Note: the PDK is modified. The flow below ran on IHP SG13G2 with a modified .lib file, in which the cells' delays, pin capacitances and power were randomly rescaled. The results are therefore not those of the original IHP SG13G2. The other PDK files (.lef, .gds, wire RC) are unchanged.

<file path="src/rtl/combat_resolver_pkg.sv">
// combat_resolver_pkg: action encodings, round/winner encodings and shared helpers for the fight blocks.
package combat_resolver_pkg;
    localparam logic [5:0] ACT_WALKING   = 6'b000001;
    localparam logic [5:0] ACT_CROUCHING = 6'b000010;
    localparam logic [5:0] ACT_SHIELDING = 6'b000100;
    localparam logic [5:0] ACT_JUMPING   = 6'b001000;
    localparam logic [5:0] ACT_PUNCHING  = 6'b010000;
    localparam logic [5:0] ACT_STANDING  = 6'b100000;
    localparam int FACING_BIT = 6;
    localparam logic [3:0] HEALTH_MAX = 4'd15;

    typedef enum logic [1:0] {FIGHT = 2'b00, KO = 2'b01, DONE = 2'b10} round_e;
    typedef enum logic [1:0] {WIN_NONE = 2'b00, WIN_P0 = 2'b01, WIN_P1 = 2'b10, WIN_DRAW = 2'b11} winner_e;

    function automatic logic is_act(logic [5:0] action, logic [5:0] act);
        return (action & act) != 6'd0;
    endfunction

    // Attacker faces the defender (equal x counts for either facing) and is within range.
    function automatic logic in_reach(logic left, logic [9:0] ax, logic [9:0] dx, logic [9:0] range);
        return (left ? dx <= ax : dx >= ax) && ((ax > dx ? ax - dx : dx - ax) <= range);
    endfunction

    function automatic logic [3:0] sat_sub(logic [3:0] h, logic [3:0] d);
        return h > d ? h - d : 4'd0;
    endfunction
endpackage

</file>
<file path="src/rtl/combat_resolver_if.sv">
// combat_resolver_if: player state into the resolver, health/pulses/round status back out.
interface combat_resolver_if;
    logic [6:0] p0_action, p1_action;
    logic       p0_attack_request, p1_attack_request;
    logic       p0_jump_active, p1_jump_active;
    logic [3:0] p0_shield, p1_shield;
    logic [9:0] p0_x, p1_x;
    logic       rematch;
    logic [3:0] p0_health, p1_health;
    logic       p0_hit, p1_hit;
    logic       p0_blocked, p1_blocked;
    logic [1:0] round_state;
    logic [1:0] winner;

    modport master (
        output p0_action, p1_action, p0_attack_request, p1_attack_request,
               p0_jump_active, p1_jump_active, p0_shield, p1_shield, p0_x, p1_x, rematch,
        input  p0_health, p1_health, p0_hit, p1_hit, p0_blocked, p1_blocked, round_state, winner
    );

    modport slave (
        input  p0_action, p1_action, p0_attack_request, p1_attack_request,
               p0_jump_active, p1_jump_active, p0_shield, p1_shield, p0_x, p1_x, rematch,
        output p0_health, p1_health, p0_hit, p1_hit, p0_blocked, p1_blocked, round_state, winner
    );
endinterface

</file>
<file path="src/rtl/combat_resolver_hurt_timer.sv">
// hurt_timer: loadable down-counter that idles at zero; busy while nonzero.
module hurt_timer #(
    parameter int W = 8
) (
    input  logic         clk,
    input  logic         reset,
    input  logic         clear,
    input  logic         load,
    input  logic [W-1:0] load_val,
    output logic         busy
);
    logic [W-1:0] cnt;

    always_ff @(posedge clk or negedge reset)
        if (!reset) cnt <= '0;
        else if (clear) cnt <= '0;
        else if (load) cnt <= load_val;
        else if (cnt != '0) cnt <= cnt - 1'b1;

    assign busy = cnt != '0;
endmodule

</file>
<file path="src/rtl/combat_resolver.sv">
// combat_resolver: punch qualification, health ownership and FIGHT/KO/DONE round sequencing for two players.
module combat_resolver
    import combat_resolver_pkg::*;
#(
    parameter logic [9:0]  HIT_RANGE      = 10'd64,
    parameter logic [3:0]  PUNCH_DAMAGE   = 4'd2,
    parameter logic [3:0]  CROUCH_DAMAGE  = 4'd1,
    parameter int unsigned INVULN_CYCLES  = 25_000_000,
    parameter int unsigned KO_HOLD_CYCLES = 200_000_000
) (
    input logic clk,
    input logic reset,
    combat_resolver_if.slave bus
);
    localparam int IW = $clog2(INVULN_CYCLES + 1);
    localparam int KW = $clog2(KO_HOLD_CYCLES + 1);

    round_e     state, state_n;
    winner_e    winner, winner_n;
    logic [3:0] h0, h1, h0_n, h1_n, dmg0, dmg1;
    logic       hit0, hit1, blk0, blk1, hit0_n, hit1_n;
    logic       rem_q, rem_qq, clr, ko_load, ko_busy, inv0_busy, inv1_busy;
    logic       fight, atk0, atk1, shield0, shield1;

    // atk0 is p0's punch qualifying against p1; atk1 the reverse.
    assign fight = state == FIGHT;
    assign atk0 = fight && bus.p0_attack_request && !inv1_busy && bus.p0_jump_active == bus.p1_jump_active
                  && in_reach(bus.p0_action[FACING_BIT], bus.p0_x, bus.p1_x, HIT_RANGE);
    assign atk1 = fight && bus.p1_attack_request && !inv0_busy && bus.p1_jump_active == bus.p0_jump_active
                  && in_reach(bus.p1_action[FACING_BIT], bus.p1_x, bus.p0_x, HIT_RANGE);
    assign shield0 = is_act(bus.p0_action[5:0], ACT_SHIELDING) && bus.p0_shield != 4'd0;
    assign shield1 = is_act(bus.p1_action[5:0], ACT_SHIELDING) && bus.p1_shield != 4'd0;
    assign hit0_n = atk1 && !shield0;
    assign hit1_n = atk0 && !shield1;
    assign dmg0 = !hit0_n ? 4'd0 : is_act(bus.p0_action[5:0], ACT_CROUCHING) ? CROUCH_DAMAGE : PUNCH_DAMAGE;
    assign dmg1 = !hit1_n ? 4'd0 : is_act(bus.p1_action[5:0], ACT_CROUCHING) ? CROUCH_DAMAGE : PUNCH_DAMAGE;

    always_comb begin
        state_n = state;
        winner_n = winner;
        h0_n = h0;
        h1_n = h1;
        ko_load = 1'b0;
        clr = 1'b0;
        case (state)
            FIGHT: begin
                h0_n = sat_sub(h0, dmg0);
                h1_n = sat_sub(h1, dmg1);
                if (h0_n == 4'd0 || h1_n == 4'd0) begin
                    state_n = KO;
                    ko_load = 1'b1;
                    winner_n = h0_n == 4'd0 && h1_n == 4'd0 ? WIN_DRAW : h1_n == 4'd0 ? WIN_P0 : WIN_P1;
                end
            end
            KO: state_n = ko_busy ? KO : DONE;
            DONE: if (rem_q && !rem_qq) begin
                state_n = FIGHT;
                h0_n = HEALTH_MAX;
                h1_n = HEALTH_MAX;
                winner_n = WIN_NONE;
                clr = 1'b1;
            end
            default: state_n = FIGHT;
        endcase
    end

    always_ff @(posedge clk or negedge reset)
        if (!reset) begin
            state <= FIGHT;
            winner <= WIN_NONE;
            h0 <= HEALTH_MAX;
            h1 <= HEALTH_MAX;
            hit0 <= 1'b0;
            hit1 <= 1'b0;
            blk0 <= 1'b0;
            blk1 <= 1'b0;
            rem_q <= 1'b0;
            rem_qq <= 1'b0;
        end else begin
            state <= state_n;
            winner <= winner_n;
            h0 <= h0_n;
            h1 <= h1_n;
            hit0 <= hit0_n;
            hit1 <= hit1_n;
            blk0 <= atk1 && shield0;
            blk1 <= atk0 && shield1;
            rem_q <= bus.rematch;
            rem_qq <= rem_q;
        end

    hurt_timer #(.W(IW)) u_inv0 (.clk, .reset, .clear(clr), .load(hit0_n),
                                 .load_val(IW'(INVULN_CYCLES - 1)), .busy(inv0_busy));
    hurt_timer #(.W(IW)) u_inv1 (.clk, .reset, .clear(clr), .load(hit1_n),
                                 .load_val(IW'(INVULN_CYCLES - 1)), .busy(inv1_busy));
    hurt_timer #(.W(KW)) u_ko   (.clk, .reset, .clear(1'b0), .load(ko_load),
                                 .load_val(KW'(KO_HOLD_CYCLES - 1)), .busy(ko_busy));

    assign bus.p0_health = h0;
    assign bus.p1_health = h1;
    assign bus.p0_hit = hit0;
    assign bus.p1_hit = hit1;
    assign bus.p0_blocked = blk0;
    assign bus.p1_blocked = blk1;
    assign bus.round_state = state;
    assign bus.winner = winner;
endmodule

</file>
<file path="src/flat_wrapper.sv">
// flat-port wrapper written by rule: the top's interface ports become plain ports
module combat_resolver_flat import combat_resolver_pkg::*;
#(
    parameter logic [9:0]  HIT_RANGE      = 10'd64,
    parameter logic [3:0]  PUNCH_DAMAGE   = 4'd2,
    parameter logic [3:0]  CROUCH_DAMAGE  = 4'd1,
    parameter int unsigned INVULN_CYCLES  = 25_000_000,
    parameter int unsigned KO_HOLD_CYCLES = 200_000_000
)
  (clk, reset, bus_p0_action, bus_p1_action, bus_p0_attack_request, bus_p1_attack_request, bus_p0_jump_active, bus_p1_jump_active, bus_p0_shield, bus_p1_shield, bus_p0_x, bus_p1_x, bus_rematch, bus_p0_health, bus_p1_health, bus_p0_hit, bus_p1_hit, bus_p0_blocked, bus_p1_blocked, bus_round_state, bus_winner);
  combat_resolver_if bus_i ();
  input logic clk;
  input logic reset;
  input wire logic [$bits(bus_i.p0_action)-1:0] bus_p0_action;
  input wire logic [$bits(bus_i.p1_action)-1:0] bus_p1_action;
  input wire logic [$bits(bus_i.p0_attack_request)-1:0] bus_p0_attack_request;
  input wire logic [$bits(bus_i.p1_attack_request)-1:0] bus_p1_attack_request;
  input wire logic [$bits(bus_i.p0_jump_active)-1:0] bus_p0_jump_active;
  input wire logic [$bits(bus_i.p1_jump_active)-1:0] bus_p1_jump_active;
  input wire logic [$bits(bus_i.p0_shield)-1:0] bus_p0_shield;
  input wire logic [$bits(bus_i.p1_shield)-1:0] bus_p1_shield;
  input wire logic [$bits(bus_i.p0_x)-1:0] bus_p0_x;
  input wire logic [$bits(bus_i.p1_x)-1:0] bus_p1_x;
  input wire logic [$bits(bus_i.rematch)-1:0] bus_rematch;
  output wire logic [$bits(bus_i.p0_health)-1:0] bus_p0_health;
  output wire logic [$bits(bus_i.p1_health)-1:0] bus_p1_health;
  output wire logic [$bits(bus_i.p0_hit)-1:0] bus_p0_hit;
  output wire logic [$bits(bus_i.p1_hit)-1:0] bus_p1_hit;
  output wire logic [$bits(bus_i.p0_blocked)-1:0] bus_p0_blocked;
  output wire logic [$bits(bus_i.p1_blocked)-1:0] bus_p1_blocked;
  output wire logic [$bits(bus_i.round_state)-1:0] bus_round_state;
  output wire logic [$bits(bus_i.winner)-1:0] bus_winner;
  assign bus_i.p0_action = bus_p0_action;
  assign bus_i.p1_action = bus_p1_action;
  assign bus_i.p0_attack_request = bus_p0_attack_request;
  assign bus_i.p1_attack_request = bus_p1_attack_request;
  assign bus_i.p0_jump_active = bus_p0_jump_active;
  assign bus_i.p1_jump_active = bus_p1_jump_active;
  assign bus_i.p0_shield = bus_p0_shield;
  assign bus_i.p1_shield = bus_p1_shield;
  assign bus_i.p0_x = bus_p0_x;
  assign bus_i.p1_x = bus_p1_x;
  assign bus_i.rematch = bus_rematch;
  assign bus_p0_health = bus_i.p0_health;
  assign bus_p1_health = bus_i.p1_health;
  assign bus_p0_hit = bus_i.p0_hit;
  assign bus_p1_hit = bus_i.p1_hit;
  assign bus_p0_blocked = bus_i.p0_blocked;
  assign bus_p1_blocked = bus_i.p1_blocked;
  assign bus_round_state = bus_i.round_state;
  assign bus_winner = bus_i.winner;
  combat_resolver #(.HIT_RANGE(HIT_RANGE), .PUNCH_DAMAGE(PUNCH_DAMAGE), .CROUCH_DAMAGE(CROUCH_DAMAGE), .INVULN_CYCLES(INVULN_CYCLES), .KO_HOLD_CYCLES(KO_HOLD_CYCLES)) u_core (.clk(clk), .reset(reset), .bus(bus_i));
endmodule
</file>
<file path="config.mk">
export PLATFORM = ihp-sg13g2
export DESIGN_NAME = combat_resolver_flat
export DESIGN_NICKNAME = d
export VERILOG_FILES = /design/src/rtl/combat_resolver_pkg.sv /design/src/rtl/combat_resolver_if.sv /design/src/rtl/combat_resolver_hurt_timer.sv /design/src/rtl/combat_resolver.sv /design/src/flat_wrapper.sv
export SDC_FILE = /design/constraint.sdc
export NUM_CORES = 1
export LEC_CHECK = 0
export BUFFER_PORTS_ARGS = -buffer_cell sg13g2_buf_1
export CAP_MARGIN = 20
export CORE_MARGIN = 25
export CORE_UTILIZATION = 40
export DETAILED_ROUTE_END_ITERATION = 10
export LIB_FILES = /design/modified/sg13g2_stdcell_typ_1p20V_25C.lib
export PLACE_DENSITY = 0.68
export SYNTH_ARGS = -nofsm -noshare
export SYNTH_HDL_FRONTEND = slang
export SYNTH_SLANG_ARGS = --single-unit
</file>
<file path="constraint.sdc">
create_clock -name clk -period 3.27 [get_ports clk]
set_input_delay 0.327 -clock clk [delete_from_list [all_inputs] [get_ports clk]]
set_output_delay 0.327 -clock clk [all_outputs]
set_load 0.01 [all_outputs]
</file>
<file path="ihp-sg13g2_excerpts/config.mk">
# Some lines of ihp-sg13g2/config.mk
# The design's config.mk overrides what is set with ?=.
export DONT_USE_CELLS += \
sg13g2_lgcp_1 \
sg13g2_sighold \
sg13g2_slgcp_1 \
sg13g2_dfrbp_2
export CORE_MARGIN ?= 17.5
export PLACE_DENSITY ?= 0.65
export MIN_ROUTING_LAYER    ?= Metal2
export MAX_ROUTING_LAYER    ?= Metal5
</file>
<file path="ihp-sg13g2_excerpts/tech.lef">
# Some lines of ihp-sg13g2/lef/sg13g2_tech.lef
LAYER Metal1
  TYPE ROUTING ;
  DIRECTION HORIZONTAL ;
  PITCH 0.42 ;
  WIDTH 0.16 ;
END Metal1
LAYER Metal2
  TYPE ROUTING ;
  DIRECTION VERTICAL ;
  PITCH 0.48 ;
  WIDTH 0.20 ;
END Metal2
LAYER Metal3
  TYPE ROUTING ;
  DIRECTION HORIZONTAL ;
  PITCH 0.42 ;
  WIDTH 0.20 ;
END Metal3
LAYER Metal4
  TYPE ROUTING ;
  DIRECTION VERTICAL ;
  PITCH 0.48 ;
  WIDTH 0.20 ;
END Metal4
LAYER Metal5
  TYPE ROUTING ;
  DIRECTION HORIZONTAL ;
  PITCH 0.42 ;
  WIDTH 0.20 ;
END Metal5
# Some lines of ihp-sg13g2/lef/sg13g2_stdcell.lef
SITE CoreSite
  CLASS CORE ;
  SIZE 0.48 BY 3.78 ;
END CoreSite
</file>
<file path="ihp-sg13g2_excerpts/setRC.tcl">
# Some lines of ihp-sg13g2/setRC.tcl
# Resistance in kohm and capacitance in pF, per um of wire. Final timing uses extracted values instead.
set_layer_rc -layer Metal2 -resistance 2.53519E-03 -capacitance 1.69121E-04
set_layer_rc -layer Metal3 -resistance 1.54329E-03 -capacitance 1.82832E-04
set_layer_rc -layer Metal4 -resistance 6.31424E-04 -capacitance 1.66454E-04
set_layer_rc -layer Metal5 -resistance 6.84051E-04 -capacitance 8.57431E-05
set_wire_rc -signal -resistance 2.07259E-03 -capacitance 1.73072E-04
set_wire_rc -clock -resistance 2.48603E-03 -capacitance 1.44812E-04
</file>
<file path="ihp-sg13g2_excerpts/modified/cells.lib">
/* Modified .lib (not the original IHP SG13G2 values) */
/* An excerpt, not the whole library; the values are the modified ones that the flow read. It holds,
   for a selection of cell families, the type with the most instances after synthesis of run 1. Some
   cells of the worst setup path after synthesis of run 1 are included. Some of that path's arcs
   have their delay table, with only the index points near the path's slews and loads. Of an arc's
   conditions, only those that set its delay on the path are kept. The other tables are samples, cut
   to their first index points. Other cells, attributes and tables are omitted. */
/* /design/modified/sg13g2_stdcell_typ_1p20V_25C.lib (modified) */
library (sg13g2_stdcell_typ_1p20V_25C) {
  delay_model : table_lookup;
  capacitive_load_unit (1,pf);
  leakage_power_unit : "1pW";
  time_unit : "1ns";
  voltage_unit : "1V";
  nom_voltage : 1.2;
  power_lut_template (POWER_7x7ds1) {
    variable_1 : input_transition_time;
    variable_2 : total_output_net_capacitance;
  }
  lu_table_template (TIMING_DELAY_7x7ds1) {
    variable_1 : input_net_transition;
    variable_2 : total_output_net_capacitance;
  }
  power_lut_template (passive_POWER_7x1ds1) {
    variable_1 : input_transition_time;
  }
  cell (sg13g2_a21oi_1) {
    area : 9.072;
    cell_leakage_power : 81.2787;
    pin (Y) {
      direction : "output";
      function : "!((A1*A2)+B1)";
      max_capacitance : 0.3;
    }
    pin (A1) {
      direction : "input";
      capacitance : 0.00268239;
    }
    pin (A2) {
      direction : "input";
      capacitance : 0.00271405;
    }
    pin (B1) {
      direction : "input";
      capacitance : 0.00256168;
    }
  }
  cell (sg13g2_a221oi_1) {
    area : 14.5152;
    pin (Y) {
      direction : "output";
      function : "!((A1*A2)+(B1*B2)+C1)";
      max_capacitance : 0.3;
      timing () {
        related_pin : "A2";
        timing_sense : negative_unate;
        timing_type : combinational;
        when : "(A1 * B1 * !B2 * !C1)";
        cell_rise (TIMING_DELAY_7x7ds1) {
          index_1 ("0.0186, 0.0966, 0.174");
          index_2 ("0.001, 0.0234");
          values ( \
            "0.194538, 0.521978", \
            "0.244176, 0.573677", \
            "0.277898, 0.612084" \
          );
        }
      }
    }
    pin (A1) {
      direction : "input";
      capacitance : 0.00264023;
    }
    pin (A2) {
      direction : "input";
      capacitance : 0.0026722;
    }
    pin (B1) {
      direction : "input";
      capacitance : 0.00260283;
    }
    pin (B2) {
      direction : "input";
      capacitance : 0.00268833;
    }
    pin (C1) {
      direction : "input";
      capacitance : 0.00254175;
    }
  }
  cell (sg13g2_and2_1) {
    area : 9.072;
    cell_leakage_power : 151.371;
    pin (X) {
      direction : "output";
      function : "(A*B)";
      max_capacitance : 0.3;
      timing () {
        related_pin : "A";
        timing_sense : positive_unate;
        timing_type : combinational;
        cell_rise (TIMING_DELAY_7x7ds1) {
          index_1 ("0.0186, 0.0966, 0.174");
          index_2 ("0.001, 0.0234, 0.039");
          values ( \
            "0.0848608, 0.172905, 0.228845", \
            "0.126064, 0.215354, 0.271196", \
            "0.153102, 0.24345, 0.299581" \
          );
        }
      }
    }
    pin (A) {
      direction : "input";
      capacitance : 0.00261884;
    }
    pin (B) {
      direction : "input";
      capacitance : 0.0026122;
    }
  }
  cell (sg13g2_buf_1) {
    area : 7.2576;
    cell_leakage_power : 79.4282;
    pin (X) {
      direction : "output";
      function : "A";
      max_capacitance : 0.3;
    }
    pin (A) {
      direction : "input";
      capacitance : 0.00196915;
    }
  }
  cell (sg13g2_buf_8) {
    area : 23.5872;
    pin (X) {
      direction : "output";
      function : "A";
      max_capacitance : 2.4;
      timing () {
        related_pin : "A";
        timing_sense : positive_unate;
        timing_type : combinational;
        cell_fall (TIMING_DELAY_7x7ds1) {
          index_1 ("0.0186, 0.0966, 0.174");
          index_2 ("0.001, 0.1872");
          values ( \
            "0.103387, 0.210878", \
            "0.164325, 0.2738", \
            "0.204897, 0.317921" \
          );
        }
      }
    }
    pin (A) {
      direction : "input";
      capacitance : 0.00745223;
    }
  }
  cell (sg13g2_dfrbpq_1) {
    area : 48.9888;
    cell_leakage_power : 479.885;
    pin (Q) {
      direction : "output";
      function : "IQ";
      max_capacitance : 0.3;
      timing () {
        related_pin : "CLK";
        timing_sense : non_unate;
        timing_type : rising_edge;
        cell_rise (TIMING_DELAY_7x7ds1) {
          index_1 ("0.0186, 0.0966, 0.174");
          index_2 ("0.001, 0.0234");
          values ( \
            "0.192264, 0.272514", \
            "0.238476, 0.319433", \
            "0.270049, 0.350857" \
          );
        }
      }
    }
    pin (CLK) {
      direction : "input";
      capacitance : 0.0026035;
      internal_power () {
        rise_power (passive_POWER_7x1ds1) {
          index_1 ("0.0186, 0.0966");
          values ( \
            "0.00751182, 0.00724914" \
          );
        }
      }
    }
    pin (D) {
      direction : "input";
      capacitance : 0.00133444;
    }
    pin (RESET_B) {
      direction : "input";
      capacitance : 0.00478146;
    }
    ff (IQ,IQN) {
      clear : "RESET_B'";
      clocked_on : "CLK";
      next_state : "D";
    }
  }
  cell (sg13g2_inv_1) {
    area : 5.4432;
    cell_leakage_power : 35.9118;
    pin (Y) {
      direction : "output";
      function : "!(A)";
      max_capacitance : 0.3;
      timing () {
        related_pin : "A";
        timing_sense : negative_unate;
        timing_type : combinational;
        cell_rise (TIMING_DELAY_7x7ds1) {
          index_1 ("0.0186, 0.0966");
          index_2 ("0.001, 0.0234, 0.039");
          values ( \
            "0.0222099, 0.0916887, 0.138388", \
            "0.0430201, 0.137569, 0.186129" \
          );
        }
      }
    }
    pin (A) {
      direction : "input";
      capacitance : 0.0025807;
    }
  }
  cell (sg13g2_mux2_1) {
    area : 18.144;
    cell_leakage_power : 128.096;
    pin (X) {
      direction : "output";
      function : "(!S*A0)+(S*A1)";
      max_capacitance : 0.3;
      timing () {
        related_pin : "A0";
        timing_sense : positive_unate;
        timing_type : combinational;
        cell_rise (TIMING_DELAY_7x7ds1) {
          index_1 ("0.0186, 0.0966, 0.174");
          index_2 ("0.001, 0.0234");
          values ( \
            "0.093315, 0.176728", \
            "0.135262, 0.219067", \
            "0.163806, 0.248666" \
          );
        }
      }
    }
    pin (A0) {
      direction : "input";
      capacitance : 0.00216883;
    }
    pin (A1) {
      direction : "input";
      capacitance : 0.00225;
    }
    pin (S) {
      direction : "input";
      capacitance : 0.00393924;
    }
  }
  cell (sg13g2_nand2_1) {
    area : 7.2576;
    cell_leakage_power : 67.4338;
    pin (Y) {
      direction : "output";
      function : "!(A*B)";
      max_capacitance : 0.3;
    }
    pin (A) {
      direction : "input";
      capacitance : 0.00216445;
    }
    pin (B) {
      direction : "input";
      capacitance : 0.00223359;
    }
  }
  cell (sg13g2_nand4_1) {
    area : 10.8864;
    pin (Y) {
      direction : "output";
      function : "!(A*B*C*D)";
      max_capacitance : 0.3;
      timing () {
        related_pin : "A";
        timing_sense : negative_unate;
        timing_type : combinational;
        cell_fall (TIMING_DELAY_7x7ds1) {
          index_1 ("0.0966, 0.174, 0.3294");
          index_2 ("0.001, 0.0234");
          values ( \
            "0.0841166, 0.272196", \
            "0.10272, 0.305772", \
            "0.129346, 0.366452" \
          );
        }
      }
    }
    pin (A) {
      direction : "input";
      capacitance : 0.00215327;
    }
    pin (B) {
      direction : "input";
      capacitance : 0.00225775;
    }
    pin (C) {
      direction : "input";
      capacitance : 0.0022718;
    }
    pin (D) {
      direction : "input";
      capacitance : 0.00224951;
    }
  }
  cell (sg13g2_nor3_1) {
    area : 9.072;
    cell_leakage_power : 83.674;
    pin (Y) {
      direction : "output";
      function : "!(A+B+C)";
      max_capacitance : 0.3;
      timing () {
        related_pin : "A";
        timing_sense : negative_unate;
        timing_type : combinational;
        cell_rise (TIMING_DELAY_7x7ds1) {
          index_1 ("0.0186, 0.0966, 0.174");
          index_2 ("0.001, 0.0234");
          values ( \
            "0.0890493, 0.319698", \
            "0.118714, 0.351461", \
            "0.13673, 0.376632" \
          );
        }
      }
      internal_power () {
        related_pin : "C";
        rise_power (POWER_7x7ds1) {
          index_1 ("0.0186, 0.0966");
          index_2 ("0.001, 0.0234, 0.039");
          values ( \
            "0.00367221, 0.00407615, 0.0040682", \
            "0.00350533, 0.00381094, 0.00382958" \
          );
        }
      }
    }
    pin (A) {
      direction : "input";
      capacitance : 0.00319164;
    }
    pin (B) {
      direction : "input";
      capacitance : 0.0032036;
    }
    pin (C) {
      direction : "input";
      capacitance : 0.00307269;
    }
  }
  cell (sg13g2_o21ai_1) {
    area : 9.072;
    cell_leakage_power : 82.316;
    pin (Y) {
      direction : "output";
      function : "!((A1+A2)*B1)";
      max_capacitance : 0.3;
      timing () {
        related_pin : "A2";
        timing_sense : negative_unate;
        timing_type : combinational;
        cell_rise (TIMING_DELAY_7x7ds1) {
          index_1 ("0.0966, 0.174");
          index_2 ("0.001, 0.0234");
          values ( \
            "0.115146, 0.33011", \
            "0.14219, 0.375701" \
          );
        }
      }
      internal_power () {
        related_pin : "B1";
        rise_power (POWER_7x7ds1) {
          index_1 ("0.0186, 0.0966");
          index_2 ("0.001, 0.0234");
          values ( \
            "0.00112199, 0.00146223", \
            "0.00102038, 0.00130586" \
          );
        }
      }
    }
    pin (A1) {
      direction : "input";
      capacitance : 0.00273096;
    }
    pin (A2) {
      direction : "input";
      capacitance : 0.00270589;
    }
    pin (B1) {
      direction : "input";
      capacitance : 0.0025998;
    }
  }
  cell (sg13g2_or2_1) {
    area : 9.072;
    cell_leakage_power : 99.9586;
    pin (X) {
      direction : "output";
      function : "(A+B)";
      max_capacitance : 0.3;
      timing () {
        related_pin : "B";
        timing_sense : positive_unate;
        timing_type : combinational;
        cell_fall (TIMING_DELAY_7x7ds1) {
          index_1 ("0.0966, 0.174");
          index_2 ("0.001, 0.0234");
          values ( \
            "0.126235, 0.196474", \
            "0.15049, 0.22235" \
          );
        }
      }
    }
    pin (A) {
      direction : "input";
      capacitance : 0.00202437;
    }
    pin (B) {
      direction : "input";
      capacitance : 0.00188364;
    }
  }
  cell (sg13g2_xor2_1) {
    area : 14.5152;
    cell_leakage_power : 123.827;
    pin (X) {
      direction : "output";
      function : "(A^B)";
      max_capacitance : 0.3;
      timing () {
        related_pin : "B";
        timing_sense : positive_unate;
        timing_type : combinational;
        when : "!A";
        cell_fall (TIMING_DELAY_7x7ds1) {
          index_1 ("0.0186, 0.0966");
          index_2 ("0.001, 0.0234");
          values ( \
            "0.11416, 0.200045", \
            "0.158171, 0.246093" \
          );
        }
      }
    }
    pin (A) {
      direction : "input";
      capacitance : 0.0042515;
    }
    pin (B) {
      direction : "input";
      capacitance : 0.00380035;
    }
  }
}
</file>
The following results are with the modified .lib, not the original.
## Cells and area after synthesis of run 1, for the excerpt's cell types

Instances and area:

| cell | number | area (um2) |
|---|---|---|
| dfrbpq_1 | 96 | 4702.9 |
| nand2_1 | 53 | 384.7 |
| o21ai_1 | 50 | 453.6 |
| nor3_1 | 49 | 444.5 |
| a21oi_1 | 43 | 390.1 |
| inv_1 | 37 | 201.4 |
| xor2_1 | 21 | 304.8 |
| nand4_1 | 20 | 217.7 |
| buf_1 | 19 | 137.9 |
| buf_8 | 16 | 377.4 |
| and2_1 | 14 | 127.0 |
| a221oi_1 | 12 | 174.2 |
| or2_1 | 12 | 108.9 |
| mux2_1 | 6 | 108.9 |
| types not in the excerpt (26) | 262 | 2813.9 |
| total | 710 | 10947.8 |

## Worst setup path after synthesis of run 1, arc by arc

No wires, ideal clock.

| start of the path | value |
|---|---|
| path type | input-to-reg |
| arrival at the input port | 0.3270 ns |

Arc by arc:

| cell | arc | edge in and out | input transition (ns) | fanout | load (pF) | cell delay (ns) | arrival at the output (ns) |
|---|---|---|---|---|---|---|---|
| buf_8 | A -> X | fall -> fall | 0.0000 | 6 | 0.0162 | 0.0976 | 0.4246 |
| xor2_1 | B -> X | fall -> fall | 0.0346 | 4 | 0.0096 | 0.1562 | 0.5808 |
| or2_1 | B -> X | fall -> fall | 0.1085 | 2 | 0.0049 | 0.1422 | 0.7230 |
| a21o_2 | B1 -> X | fall -> fall | 0.0377 | 3 | 0.0093 | 0.2265 | 0.9494 |
| a221oi_1 | A2 -> Y | fall -> rise | 0.0659 | 1 | 0.0055 | 0.2905 | 1.2400 |
| a21oi_2 | A2 -> Y | rise -> fall | 0.2287 | 2 | 0.0048 | 0.1740 | 1.4140 |
| a221oi_1 | A2 -> Y | fall -> rise | 0.0964 | 2 | 0.0044 | 0.2935 | 1.7075 |
| nand4_1 | A -> Y | rise -> fall | 0.2072 | 2 | 0.0056 | 0.1513 | 1.8589 |
| o21ai_1 | A2 -> Y | fall -> rise | 0.1268 | 1 | 0.0076 | 0.1910 | 2.0498 |
| buf_8 | A -> X | rise -> rise | 0.1619 | 5 | 0.0228 | 0.2022 | 2.2520 |
| buf_8 | A -> X | rise -> rise | 0.0518 | 10 | 0.0241 | 0.1330 | 2.3850 |
| a21o_1 | A2 -> X | rise -> rise | 0.0443 | 1 | 0.0028 | 0.1659 | 2.5509 |
| a21oi_1 | A2 -> Y | rise -> fall | 0.0524 | 1 | 0.0013 | 0.0947 | 2.6456 |

| at the end point | value |
|---|---|
| arrival time | 2.6456 ns |
| data required time | 3.0945 ns |
| setup slack | 0.4490 ns |

The following results are with the modified .lib, not the original.
==> summary.md, run 1 <==
| Metric | Value |
|---|---|
| Status | finished, violations left |
| Failing checks | max-fanout violations |
| Ant. Diodes | 0 |
| Internal power component | between 1500 and 2000 uW |
| Setup TNS Final | 0 ns |
| CTS tree | built |
| Seq pwr share | 45.3% |
| CP Launch Type | flip-flop |
| Crit-path cells | nor4_1, nor2b_1, nand2b_1, or3_1, nor3_2, and4_1, nand2_1, nor3_2, buf_1, o21ai_1, a21oi_1 |
| DRT Pass-1 Iters | 4 |
| Clock Latency Late Sink | 0.49 ns |
| Dpl cells | 783 |
| First-pass GRT wire length | 31,280 um |
| N_taps | 0 |
| CTS sink count | 96 |
| Sw Ratio | 18.52% |
| Tightest Hold Check Type | primary input to flip-flop |
| DRC viols | 0 |
| Total number of vias | 5,074 |
| IO Port Bufs | between 50 and 60 |
| Syn-to-layout area delta | 9.214% |
| Yosys warns | 1 |
| Combinational share of power | 6.7% |
| Setup bufs post-CTS | 0 |
| Share of the synthesized area in the top cell type | 42.96% |
| Seq cells post-synth | 96 |
| Pleak | 0.9673 uW |
| Max-cap violations | 0 |
| # setup viols final | 0 |
| Die Ht | 215.4 um |
| Sw power | 410.9 uW |
| Pwr Total | roughly 2200 uW |
| DR WL Metal4 | around 210 um |
| Measured slew at the worst slew-check pin | about 0.37 ns |
| Layout Cells excl Fill | ~800 |
| Worst Path Required | 3.58 ns |
| Unrepaired setup endpoints after global routing | false |
| NumNets Final | 852 |
| Crit path top cell by count | nor3_2 |
| Clock group share of total power | 48.0% |
| FP Rows | between 40 and 50 |
| Routed Metal3 length | 8846 um |
| Period utilization | between 80 and 90% |
| Maximum vdd ir drop | 0.003664 V |
| GRT Util Overall | under 10% |
| Syn_nets | 759 |
| Vias in the first global route | 5,238 |
| Top cells by area, synth | dfrbpq_1 43%, o21ai_1 4.1%, nor3_1 4.1%, a21oi_1 3.6%, nand2_1 3.5% |
| Worst-path maximum fanout | 7 |
| F_max | 349.0 MHz |
| Total wire length | between 15,000 and 20,000 um |
| Crit. End Element | flip-flop |
| Relative slew slack | 85.32% |
| Clock Skew | 0.009415 ns |
| Max Slew Vio Count | 0 |
| Min Tclk post-route | 2.865 ns |
| Resize count post-CTS | 0 |
| Slowest cell delay on critical path | about 0.36 ns |
| Sequential area share after synthesis | 42.96% |
| Pins over their fanout limit | 1 |
| Critical path type | flip-flop to flip-flop |
| Total gr overflow | 0 |
| Largest net degree at the start of global routing | 17 |
| Share of layout cells above drive strength 1 | 6.117% |
| Total core area | around 0.027 sq mm |
| Hold buffer count at CTS | 1 |
| # fillers | 1,623 |
| TritonCTS Buffers | 17 |
| PwrDens | 185.5 mW/mm^2 |
| Post-Syn Area per Cell | roughly 15 sq um |
| WL/cell | 24.03 um |
| Synth unique cells | 40 |
| Via-to-Cell Ratio | 6.335 |
| Detail Placement HPWL | 15,390 um |
| Synthesized area | 0.01095 sq mm |
| Clock slew at reported path FFs | 0.05 ns |
| Die Area | 0.04641 sq mm |
| Initial Utilization | a little over 40% |
| Crit path max-delay cell type | and4_1 |
| Metal2 Wirelength | 10,190 um |
| Iter 0 DRT Violations | between 300 and 400 |
| Cell taking the most area after synthesis | dfrbpq_1 |
| Antenna violations before repair | 0 |
| Cells after Synth | between 700 and 800 |
| Critical Path AT | between 3 and 4 ns |
| Ys flop type | dfrbpq_1 |
| Die Width | 215.4 um |
| Clk buf depth | 2 |
| H-tree depth | 4 |
| ANT nets after route | 0 |
| Uppermost layer routed | Metal4 |
| Gpl congestion | 0.5399 |
| Fin. Hold Viols | 0 |
| Root Driver | buf_8 |
| Top-Level Pins | 65 |
## power groups by stage
stage	clock network (uW)	registers (uW)	logic, uW
final	1070	1000	148
after global routing	1120	1000	166
after CTS	1080	1000	148
after detailed placement	0	1020	147
after global placement	0	1020	145
after floorplan	0	1020	101
## worst paths after layout
check                                                  from                                end  slack [ns]  depth (start not counted)
hold / removal                        bus_p0_attack_request    u_core.bus.p1_blocked$_DFF_PN0_        0.06                          3
hold reg to reg                      u_core.rem_q$_DFF_PN0_            u_core.rem_qq$_DFF_PN0_        0.28                          0
max in group asynchronous                             reset  u_core.u_inv0.cnt[23]$_DFFE_PN0P_        1.86                          4
min in group asynchronous                             reset     u_core.u_ko.cnt[8]$_DFFE_PN0P_        0.26                          1
setup reg to reg           u_core.u_inv1.cnt[0]$_DFFE_PN0P_  u_core.u_inv1.cnt[18]$_DFFE_PN0P_        0.40                         11
setup / recovery           u_core.u_inv1.cnt[0]$_DFFE_PN0P_  u_core.u_inv1.cnt[18]$_DFFE_PN0P_        0.40                         11
## cell type report
| class | count | area (sq um) | share of cell area (%) |
|---|---|---|---|
| clock buffers | 17 | 749.3 | 6.267 |
| repair buffers | 118 | 878.2 | 7.344 |
| multi-input cells | 533 | 5425 | 45.37 |
| flip-flops and latches | 96 | 4703 | 39.33 |
| inverters | 37 | 201.4 | 1.684 |
## cells in the final DEF (no fill, tap or decap), types with 12 or more instances in the layout
master / n
a21o_1: 14
a21oi_1: 43
a221oi_1: 12
and2_1: 14
buf_1: 110
buf_16: 16
dfrbpq_1: 96
inv_1: 37
nand2_1: 53
nand2b_1: 34
nand3_1: 35
nand4_1: 20
nor2_1: 46
nor2b_1: 24
nor3_1: 49
nor4_1: 20
o21ai_1: 50
or2_1: 12
xnor2_1: 19
xor2_1: 21
## worst max-delay path: cells and delay by family (launching register included)
| kind | cells | cell delay [ns] |
|---|---|---|
| AO/OA/AOI/OAI | 2 | 0.29 |
| buffers and inverters | 1 | 0.32 |
| flip-flops | 1 | 0.28 |
| AND/OR/NAND/NOR | 8 | 1.81 |
## flip-flops by register name, summed over array words and instances (netlist names), 2 cells and up
name and flops:
u_core.bus.winner 2, u_core.u_ko.cnt 28, u_core.u_inv0.cnt 25, u_core.u_inv1.cnt 25
u_core.bus.p1_health 4, u_core.bus.p0_health 4, u_core.bus.round_state 2
## through the flow
step           area [sq um]  util (%)  hold WS, ns  setup slack [ns]
3_5_place_dp          11190     41.82       0.2755         -0.002890
3_3_place_gp          11190     41.82       0.2720           0.06243
6_report              11960     44.68      0.05946            0.4045
5_1_grt               11960     44.68      0.03919            0.1526
2_1_floorplan         10950         -       0.2468            0.4489
4_1_cts               11960     44.68      0.03893            0.4335
## metal layers
| metal | GRT usage, % | up-vias |
|---|---|---|
| Metal2 | 13.93 | 2288 |
| Metal3 | 9.319 | 43 |
| Metal5 | 0 | - |
| Metal4 | 0 | 0 |
| Metal1 | - | 2743 |
## Yosys cell counts, types with 5 or more instances
cell type / n
a21oi_1: 43
o21ai_1: 50
buf_1: 19
nor3_1: 49
xnor2_1: 19
or4_1: 7
nor4_2: 6
nand3_1: 35
nand3b_1: 6
nand4_1: 20
buf_8: 16
dfrbpq_1: 96
xor2_1: 21
and2_1: 14
or3_1: 5
inv_1: 37
nand2b_1: 34
nor4_1: 20
mux2_1: 6
buf_2: 5
a221oi_1: 12
or2_1: 12
nand2_1: 53
and4_1: 7
a21o_1: 14
nor2_1: 46
a22oi_1: 7
nor2b_1: 24
## cells by family after synthesis
family	after synthesis	synth area share (%)
AOI/OAI and AO/OA	129	12.01
xor gates and xnor gates	40	5.303
buffers and inverters	81	7.491
DFF	96	42.96
muxes	7	1.177
and+or+nand+nor	357	31.06
Note: power is estimated with default switching activity, not from simulation.
==> run 2: changes to the inputs <==
--- a/config.mk
+++ b/config.mk
@@ -7,11 +7,14 @@
 export LEC_CHECK = 0
 export BUFFER_PORTS_ARGS = -buffer_cell sg13g2_buf_1
 export CAP_MARGIN = 20
+export CELL_PAD_IN_SITES_DETAIL_PLACEMENT = 0
+export CELL_PAD_IN_SITES_GLOBAL_PLACEMENT = 1
 export CORE_MARGIN = 25
 export CORE_UTILIZATION = 40
 export DETAILED_ROUTE_END_ITERATION = 10
 export LIB_FILES = /design/modified/sg13g2_stdcell_typ_1p20V_25C.lib
-export PLACE_DENSITY = 0.68
+export PLACE_DENSITY = 0.81
 export SYNTH_ARGS = -nofsm -noshare
 export SYNTH_HDL_FRONTEND = slang
+export SYNTH_HIERARCHICAL = 1
 export SYNTH_SLANG_ARGS = --single-unit
The following results are with the modified .lib, not the original.
==> run 2 against run 1 <==
  * The flow still finishes with violations (max-fanout violations)
  * Power up 93%
  * Via count up 31%
  * Clock skew up 0.0024 ns
  * Clock power about the same
  * Cell count up 46%
  * First-iteration DRC count up 18%
  * Flip-flop and latch count unchanged
  * Critical path type is now primary input to flip-flop
  * Largest cell class unchanged
  * Largest power group is now registers
==> summary.md, run 2 <==
| Metric | Value |
|---|---|
| # setup viols final | 0 |
| Fin. Hold Viols | 0 |
| Total core area | between 0.02 and 0.03 sq mm |
| CTS sink count | 96 |
| WP buf/inv | 3 |
| Via-to-Cell Ratio | 5.668 |
| FP Rows | 45 |
| Synth unique cells | 44 |
| Setup TNS Final | 0 ns |
| WL/cell | 20.91 um |
| Post-Syn Area per Cell | 14.37 sq um |
| Top cells by area, synth | dfrbpq_1 39%, a21oi_1 6.7%, nand2_1 4.8%, nor2_1 4.4%, o21ai_1 4.0% |
| Internal power component | 2906 uW |
| Synth cell count leaders | 96 x dfrbpq_1, 89 x a21oi_1, 80 x nand2_1, 74 x nor2_1, 54 x o21ai_1 |
| IO Port Bufs | 56 |
| Failing checks | max-fanout violations |
| Syn-to-layout area delta | 26.66% |
| Footprint of the multi-input gates | 0.006833 sq mm |
| # fillers | around 1,700 |
| Top flop regs | u_core/u_ko/cnt x28, u_core/u_inv0/cnt x25, u_core/u_inv1/cnt x25 |
| Max-cap violations | 0 |
| GRT Util Overall | 6.394% |
| Max Slew Vio Count | 0 |
| Biggest register | u_core/u_ko/cnt |
| Tightest Hold Check Type | primary input to flip-flop |
| Worst Path Required | roughly 3.6 ns |
| CP Launch Type | primary input |
| Share of the synthesized area in the top cell type | slightly below 40% |
| Pleak | 0.9253 uW |
| DRC viols | 0 |
| ANT nets after route | 0 |
| Top-Level Pins | 65 |
| Crit. End Element | flip-flop |
| Gpl congestion | 0.4801 |
| Share of layout cells above drive strength 1 | 10.57% |
| Die Width | 223.9 um |
| Slowest cell delay on critical path | between 0.2 and 0.3 ns |
| Total number of vias | 6,648 |
| NumNets Final | 1,224 |
| Slack of the critical path | 0.1409 ns |
| Period utilization | 95.69% |
| Total gr overflow | 0 |
| Critical path type | primary input to flip-flop |
| Register area | roughly 0.0047 sq mm |
| Iter 0 DRT Violations | roughly 360 |
| Clock Latency Late Sink | 0.50 ns |
| Clock slew at reported path FFs | 0.05 ns |
| First-pass GRT wire length | 39,120 um |
| Dpl ws | -0.6120 ns |
| Synthesized area | 0.01210 sq mm |
| Antenna violations before repair | 0 |
| PwrDens | 279.7 mW/mm^2 |
| Ant. Diodes | 0 |
| Instance count on the critical path | 19 |
| Combinational share of power | 37.0% |
| TritonCTS Buffers | 17 |
| Crit path max-delay cell type | nand4_1 |
| Clock group share of total power | between 20% and 30% |
| Min Tclk post-route | between 3 and 4 ns |
| Root Driver | buf_8 |
| Status | finished, violations left |
| Sequential area share after synthesis | about two fifths |
| Largest net degree at the start of global routing | 17 |
| Routed Metal3 length | between 10,000 and 15,000 um |
| CTS tree | built |
| Number of flip-flops under the largest register name | 28 |
| Metal2 Wirelength | 13,200 um |
| Unrepaired setup endpoints after global routing | true |
| Worst reg-to-reg path cell count | 16 |
| Most frequent cells in the layout | 226 x buf_1, 96 x dfrbpq_1, 81 x a21oi_1, 80 x nand2_1, 72 x nor2_1 |
| Yosys warns | 7 |
| DR WL Metal4 | approximately 550 um |
| Critical Path AT | 3.41 ns |
| H-tree depth | 4 |
| Clock Skew | 0.01186 ns |
| Maximum vdd ir drop | about 0.0038 V |
| Most instantiated library cell after synthesis | dfrbpq_1 |
| Vias in the first global route | 6,580 |
| Hold depth | 3 |
| Ys flop type | dfrbpq_1 |
| Die Area | between 0.05 and 0.06 sq mm |
| Sw Ratio | 32.17% |
| Die Ht | 223.9 um |
| Initial Utilization | approximately 41% |
| Pins over their fanout limit | 1 |
| Relative slew slack | 83.06% |
| Seq pwr share | around 38% |
| Detail Placement HPWL | 19,180 um |
| Crit-path cells | buf_1, xnor2_1, nor2b_2, and3_1, nand3_1, buf_1, and2_1, a221oi_1, nand4_1, nor4_2, nand4_1, and4_1, nor2_2, nor4_2, and4_1, nand3_1, nand2_2, buf_8, a221oi_1 |
| Sw power | roughly 1400 uW |
| Clk buf depth | 2 |
| Cell taking the most area after synthesis | dfrbpq_1 |
| Most common cell after layout, fill and taps aside | buf_1 |
| Worst-path maximum fanout | 6 |
| F_max | 319.6 MHz |
| Measured slew at the worst slew-check pin | 0.4247 ns |
| Seq cells post-synth | 96 |
| DRT Pass-1 Iters | 4 |
| N_taps | 0 |
| Family with the most delay on the worst path | simple AND/OR/NAND/NOR gates |
| Cells after Synth | 842 |
| Total wire length | between 20,000 and 25,000 um |
run 2: changes by cell type after synthesis, moves of 5 or more:
cell / delta
a21oi_1: +46
and3_1: +12
buf_8: -8
nand2_1: +27
nand3_1: +12
nand4_1: -5
nor2_1: +28
nor3_1: -9
nor4_2: +5
xnor2_1: +11
run 2: logic make-up (layout without fill, tap and decap cells):
kind of cell | Yosys count | after routing | share of synthesized area [%]
and+or+nand+nor | 436 | 436 | 34.44
xor gates and xnor gates | 47 | 47 | 5.638
DFF | 96 | 96 | 38.87
buffers and inverters | 77 | 331 | 5.533
AOI/OAI and AO/OA | 180 | 180 | 14.78
other | 2 | 79 | 0.1200
muxes | 4 | 4 | 0.6148
run 2: per-layer routing:
metal / track usage, % / part of all wire (%)
Metal3: 10.38 / 44
Metal2: 15.74 / 54
Metal4: 0 / 2.2
Metal5: 0 / 0
run 2: stage by stage:
stage                     std cells  total power [uW]  instance area, sq um  utilization (%)  hold slack (ns)
after floorplan                 919              2817                 12790                -           0.2364
after global routing           1173              4583                 15330            52.00          0.02540
final                          1173              4287                 15330            52.00          0.06079
after CTS                      1142              4258                 14840            50.34          0.03908
after global placement         1124              3145                 14070            47.72           0.2503
after detailed placement       1124              3171                 14070            47.72           0.2509
run 2: worst register-to-register path, stage delays in order, from the launching register on:
cell and delay, ns:
dfrbpq_1 0.28, or4_1 0.31, or2_2 0.21, or3_2 0.21, nand2b_1 0.09, a21oi_1 0.11, o21ai_1 0.15, nor4_2 0.20
nand4_1 0.16, and4_1 0.19, nor2_2 0.13, nor4_2 0.07, and4_1 0.11, nand3_1 0.06, nand2_2 0.12, buf_8 0.18
a221oi_1 0.16
run 2: timing repair:
item,in CTS,in global routing
gates resized for setup,2,50
pin swaps,0,14
hold buffers,1,0
endpoints found under the hold margin,1,0
endpoints found under the setup margin,8,63
setup buffers,0,31
run 2: final timing paths:
path,slack [ns],startpoint,endpoint
setup / recovery,0.14,bus_p0_x[7],u_core/u_ko/cnt[14]$_DFFE_PN0P_
hold / removal,0.06,bus_p1_action[2],u_core/bus.p1_blocked$_DFF_PN0_
setup reg to reg,0.32,u_core/u_inv1/cnt[12]$_DFFE_PN0P_,u_core/u_ko/cnt[14]$_DFFE_PN0P_
hold reg to reg,0.27,u_core/rem_q$_DFF_PN0_,u_core/rem_qq$_DFF_PN0_
max in group asynchronous,1.93,reset,u_core/bus.p1_health[0]$_DFFE_PN1P_
min in group asynchronous,0.38,reset,u_core/u_ko/cnt[10]$_DFFE_PN0P_
run 2: power by group through the flow:
stage                     Sequential [uW]  Clock, uW  Combinational (uW)
after floorplan                      1590          0                1220
after detailed placement             1650          0                1520
final                                1630       1070                1590
after global routing                 1660       1140                1780
after CTS                            1630       1090                1540
after global placement               1630          0                1510
run 2: layout make-up:
cell class / count / share of cell area [%]
inverter: 41 / 1.503
tie: 79 / 3.741
timing repair buffer: 273 / 14.60
clock buffer: 17 / 4.889
multi-input combinational: 667 / 44.58
sequential: 96 / 30.69
==> run 3: changes to the inputs <==
--- a/config.mk
+++ b/config.mk
@@ -12,6 +12,7 @@
 export CORE_MARGIN = 25
 export CORE_UTILIZATION = 40
 export DETAILED_ROUTE_END_ITERATION = 10
+export GPL_TIMING_DRIVEN = 0
 export LIB_FILES = /design/modified/sg13g2_stdcell_typ_1p20V_25C.lib
 export PLACE_DENSITY = 0.81
 export SYNTH_ARGS = -nofsm -noshare
The following results are with the modified .lib, not the original.
==> run 3 against run 2 <==
  * The flow finishes with violations (max-fanout violations, negative setup slack)
  * Sequential power hardly changed
  * Highest routed layer unchanged
  * Power rose by 11%
  * Die area unchanged
  * Register-to-register slack got worse by 0.50 ns
  * Clock power is essentially flat
  * Core utilization up 3.9 points
  * Cell count down 0.26%
==> summary.md, run 3 (synthesis gave the netlist of run 2 again) <==
| Metric | Value |
|---|---|
| Most frequent cells in the layout | 190 x buf_1, 92 x dfrbpq_1, 79 x nand2_1, 62 x a21oi_1, 61 x nor2_1 |
| Top-Level Pins | 65 |
| Critical Path AT | between 3 and 4 ns |
| Worst Path Required | 3.61 ns |
| Status | finished, violations left |
| Slack of the critical path | -0.2577 ns |
| Final core utilization | 55.94% |
| Critical path type | primary input to flip-flop |
| Most common cell after layout, fill and taps aside | buf_1 |
| Clock Latency Late Sink | 0.50 ns |
| Vias in the first global route | between 6,000 and 7,000 |
| Period utilization | 107.9% |
| Die Width | 223.9 um |
| F_max | 283.5 MHz |
| Fin. Hold Viols | 0 |
| Min Tclk post-route | 3.528 ns |
| Tightest Hold Check Type | primary input to flip-flop |
| CP Launch Type | primary input |
| Footprint of the multi-input gates | 0.006993 sq mm |
| Die Ht | 223.9 um |
| Iter 0 DRT Violations | 405 |
| Failing checks | max-fanout violations, negative setup slack |
| Max-cap violations | 0 |
| Relative slew slack | 83.40% |
| Number of flip-flops under the largest register name | 28 |
| Hold depth | 3 |
| Root Driver | buf_8 |
| Total gr overflow | 0 |
| PwrDens | around 290 mW/mm^2 |
| N_taps | 0 |
| Pleak | 0.8778 uW |
| H-tree depth | 4 |
| Dpl ws | -1.876 ns |
| Worst reg-to-reg path cell count | 22 |
| Maximum vdd ir drop | 0.007601 V |
| Antenna violations before repair | 0 |
| Unrepaired setup endpoints after global routing | true |
| TritonCTS Buffers | 17 |
| Detail Placement HPWL | 19,350 um |
| Top flop regs | u_core/u_ko/cnt x28, u_core/u_inv0/cnt x25, u_core/u_inv1/cnt x25 |
| GRT Util Overall | 6.987% |
| Worst-path maximum fanout | 8 |
| Clock Skew | 0.008003 ns |
| IO Port Bufs | 55 |
| Clock slew at reported path FFs | 0.05 ns |
| CTS tree | built |
| DRC viols | 0 |
| Max Slew Vio Count | 0 |
| FP Rows | 45 |
| Ant. Diodes | 0 |
| Via-to-Cell Ratio | 5.970 |
| # setup viols final | 52 |
| Total number of vias | about 7,000 |
| CTS sink count | 96 |
| Biggest register | u_core/u_ko/cnt |
| # fillers | 1,658 |
| Total core area | 0.02947 sq mm |
| Measured slew at the worst slew-check pin | 0.4162 ns |
| Gpl congestion | 0.4774 |
| Clk buf depth | 2 |
| Crit. End Element | flip-flop |
| Total wire length | roughly 28,000 um |
| Register area | 0.004710 sq mm |
| Syn-to-layout area delta | 36.26% |
| ANT nets after route | 0 |
| DRT Pass-1 Iters | 5 |
| NumNets Final | 1,221 |
| Initial Utilization | just over 40% |
| WL/cell | 23.77 um |
| First-pass GRT wire length | 42,000 um |
| R2R Setup Slk | -0.18 ns |
| Die Area | 0.05014 sq mm |
| Pins over their fanout limit | 1 |
| Share of layout cells above drive strength 1 | 16.50% |
| Largest net degree at the start of global routing | 17 |
[run 3: power by group]
part / internal [uW] / total [uW] / switching [uW]
sequential: 1420 / 1630 / 209
clock: 746 / 1080 / 332
combinational: 1060 / 2060 / 1000
total: 3230 / 4770 / 1540
[run 3: repair_timing]
action                     in CTS  in global routing
setup endpoints to repair      78                 82
resized for setup             100                 91
hold buffers                    1                  0
cloned                          0                  0
pin swaps                      52                 44
hold endpoints to repair        1                  0
setup buffers                 109                 52
[run 3: cell type report]
class | instances | share of cell area [%]
Tie cell | 79 | 3.477
Multi-Input combinational cell | 667 | 42.41
Timing Repair Buffer | 240 | 15.92
Inverter | 41 | 1.475
Clock buffer | 17 | 4.545
Sequential cell | 96 | 28.57
Buffer | 30 | 3.599
[run 3: worst paths after layout]
path / startpoint / end
max in group asynchronous: reset / u_core/u_ko/cnt[11]$_DFFE_PN0P_
worst min register to register: u_core/rem_q$_DFF_PN0_ / u_core/rem_qq$_DFF_PN0_
worst max register to register: u_core/u_inv1/cnt[0]$_DFFE_PN0P_ / u_core/bus.winner[1]$_DFFE_PN0P_
worst min-delay path: bus_p1_action[2] / u_core/bus.p1_blocked$_DFF_PN0_
worst max-delay path: bus_p0_x[5] / u_core/u_ko/cnt[13]$_DFFE_PN0P_
min in group asynchronous: reset / u_core/u_ko/cnt[5]$_DFFE_PN0P_
[run 3: critical path, stage by stage]
cell and delay, ns:
buf_1 0.18, xor2_1 0.22, nor2_2 0.17, and3_1 0.22, nand3_1 0.19, buf_1 0.19
and4_2 0.13, a221oi_1 0.18, xor2_1 0.25, nand2b_1 0.11, buf_1 0.15, buf_2 0.15
a21oi_2 0.10, and4_1 0.23, nor2_2 0.10, nor4_2 0.12, and4_1 0.22, nand3_1 0.16
buf_8 0.22, buf_16 0.14, nand3_1 0.05, a21oi_1 0.06
[run 3: routing by layer]
metal / routed length (um) / GRT usage (%) / up-vias / part of all wire (%)
Metal3: 11490 / 10.79 / 182 / 41
Metal1: - / - / 3638 / -
Metal5: 0 / 0 / - / 0
Metal4: 852 / 0.1460 / 0 / 3.1
Metal2: 15470 / 17.76 / 3165 / 56
[run 3: per-stage QoR]
| stage | TNS (ns) | total power, uW | cells | hold slack (ns) | cell area (sq um) |
|---|---|---|---|---|---|
| after floorplan | -0.0009743 | 2817 | 919 | 0.2364 | 12790 |
| final | -7.562 | 4767 | 1170 | 0.05399 | 16490 |
| after CTS | -0.6510 | 4529 | 1137 | 0.03415 | 15530 |
| after global placement | -182.52 | 3170 | 974 | 0.2630 | 13190 |
| after global routing | -22.70 | 5062 | 1170 | 0.03160 | 16490 |
| after detailed placement | -116.63 | 3214 | 1018 | 0.2633 | 13510 |
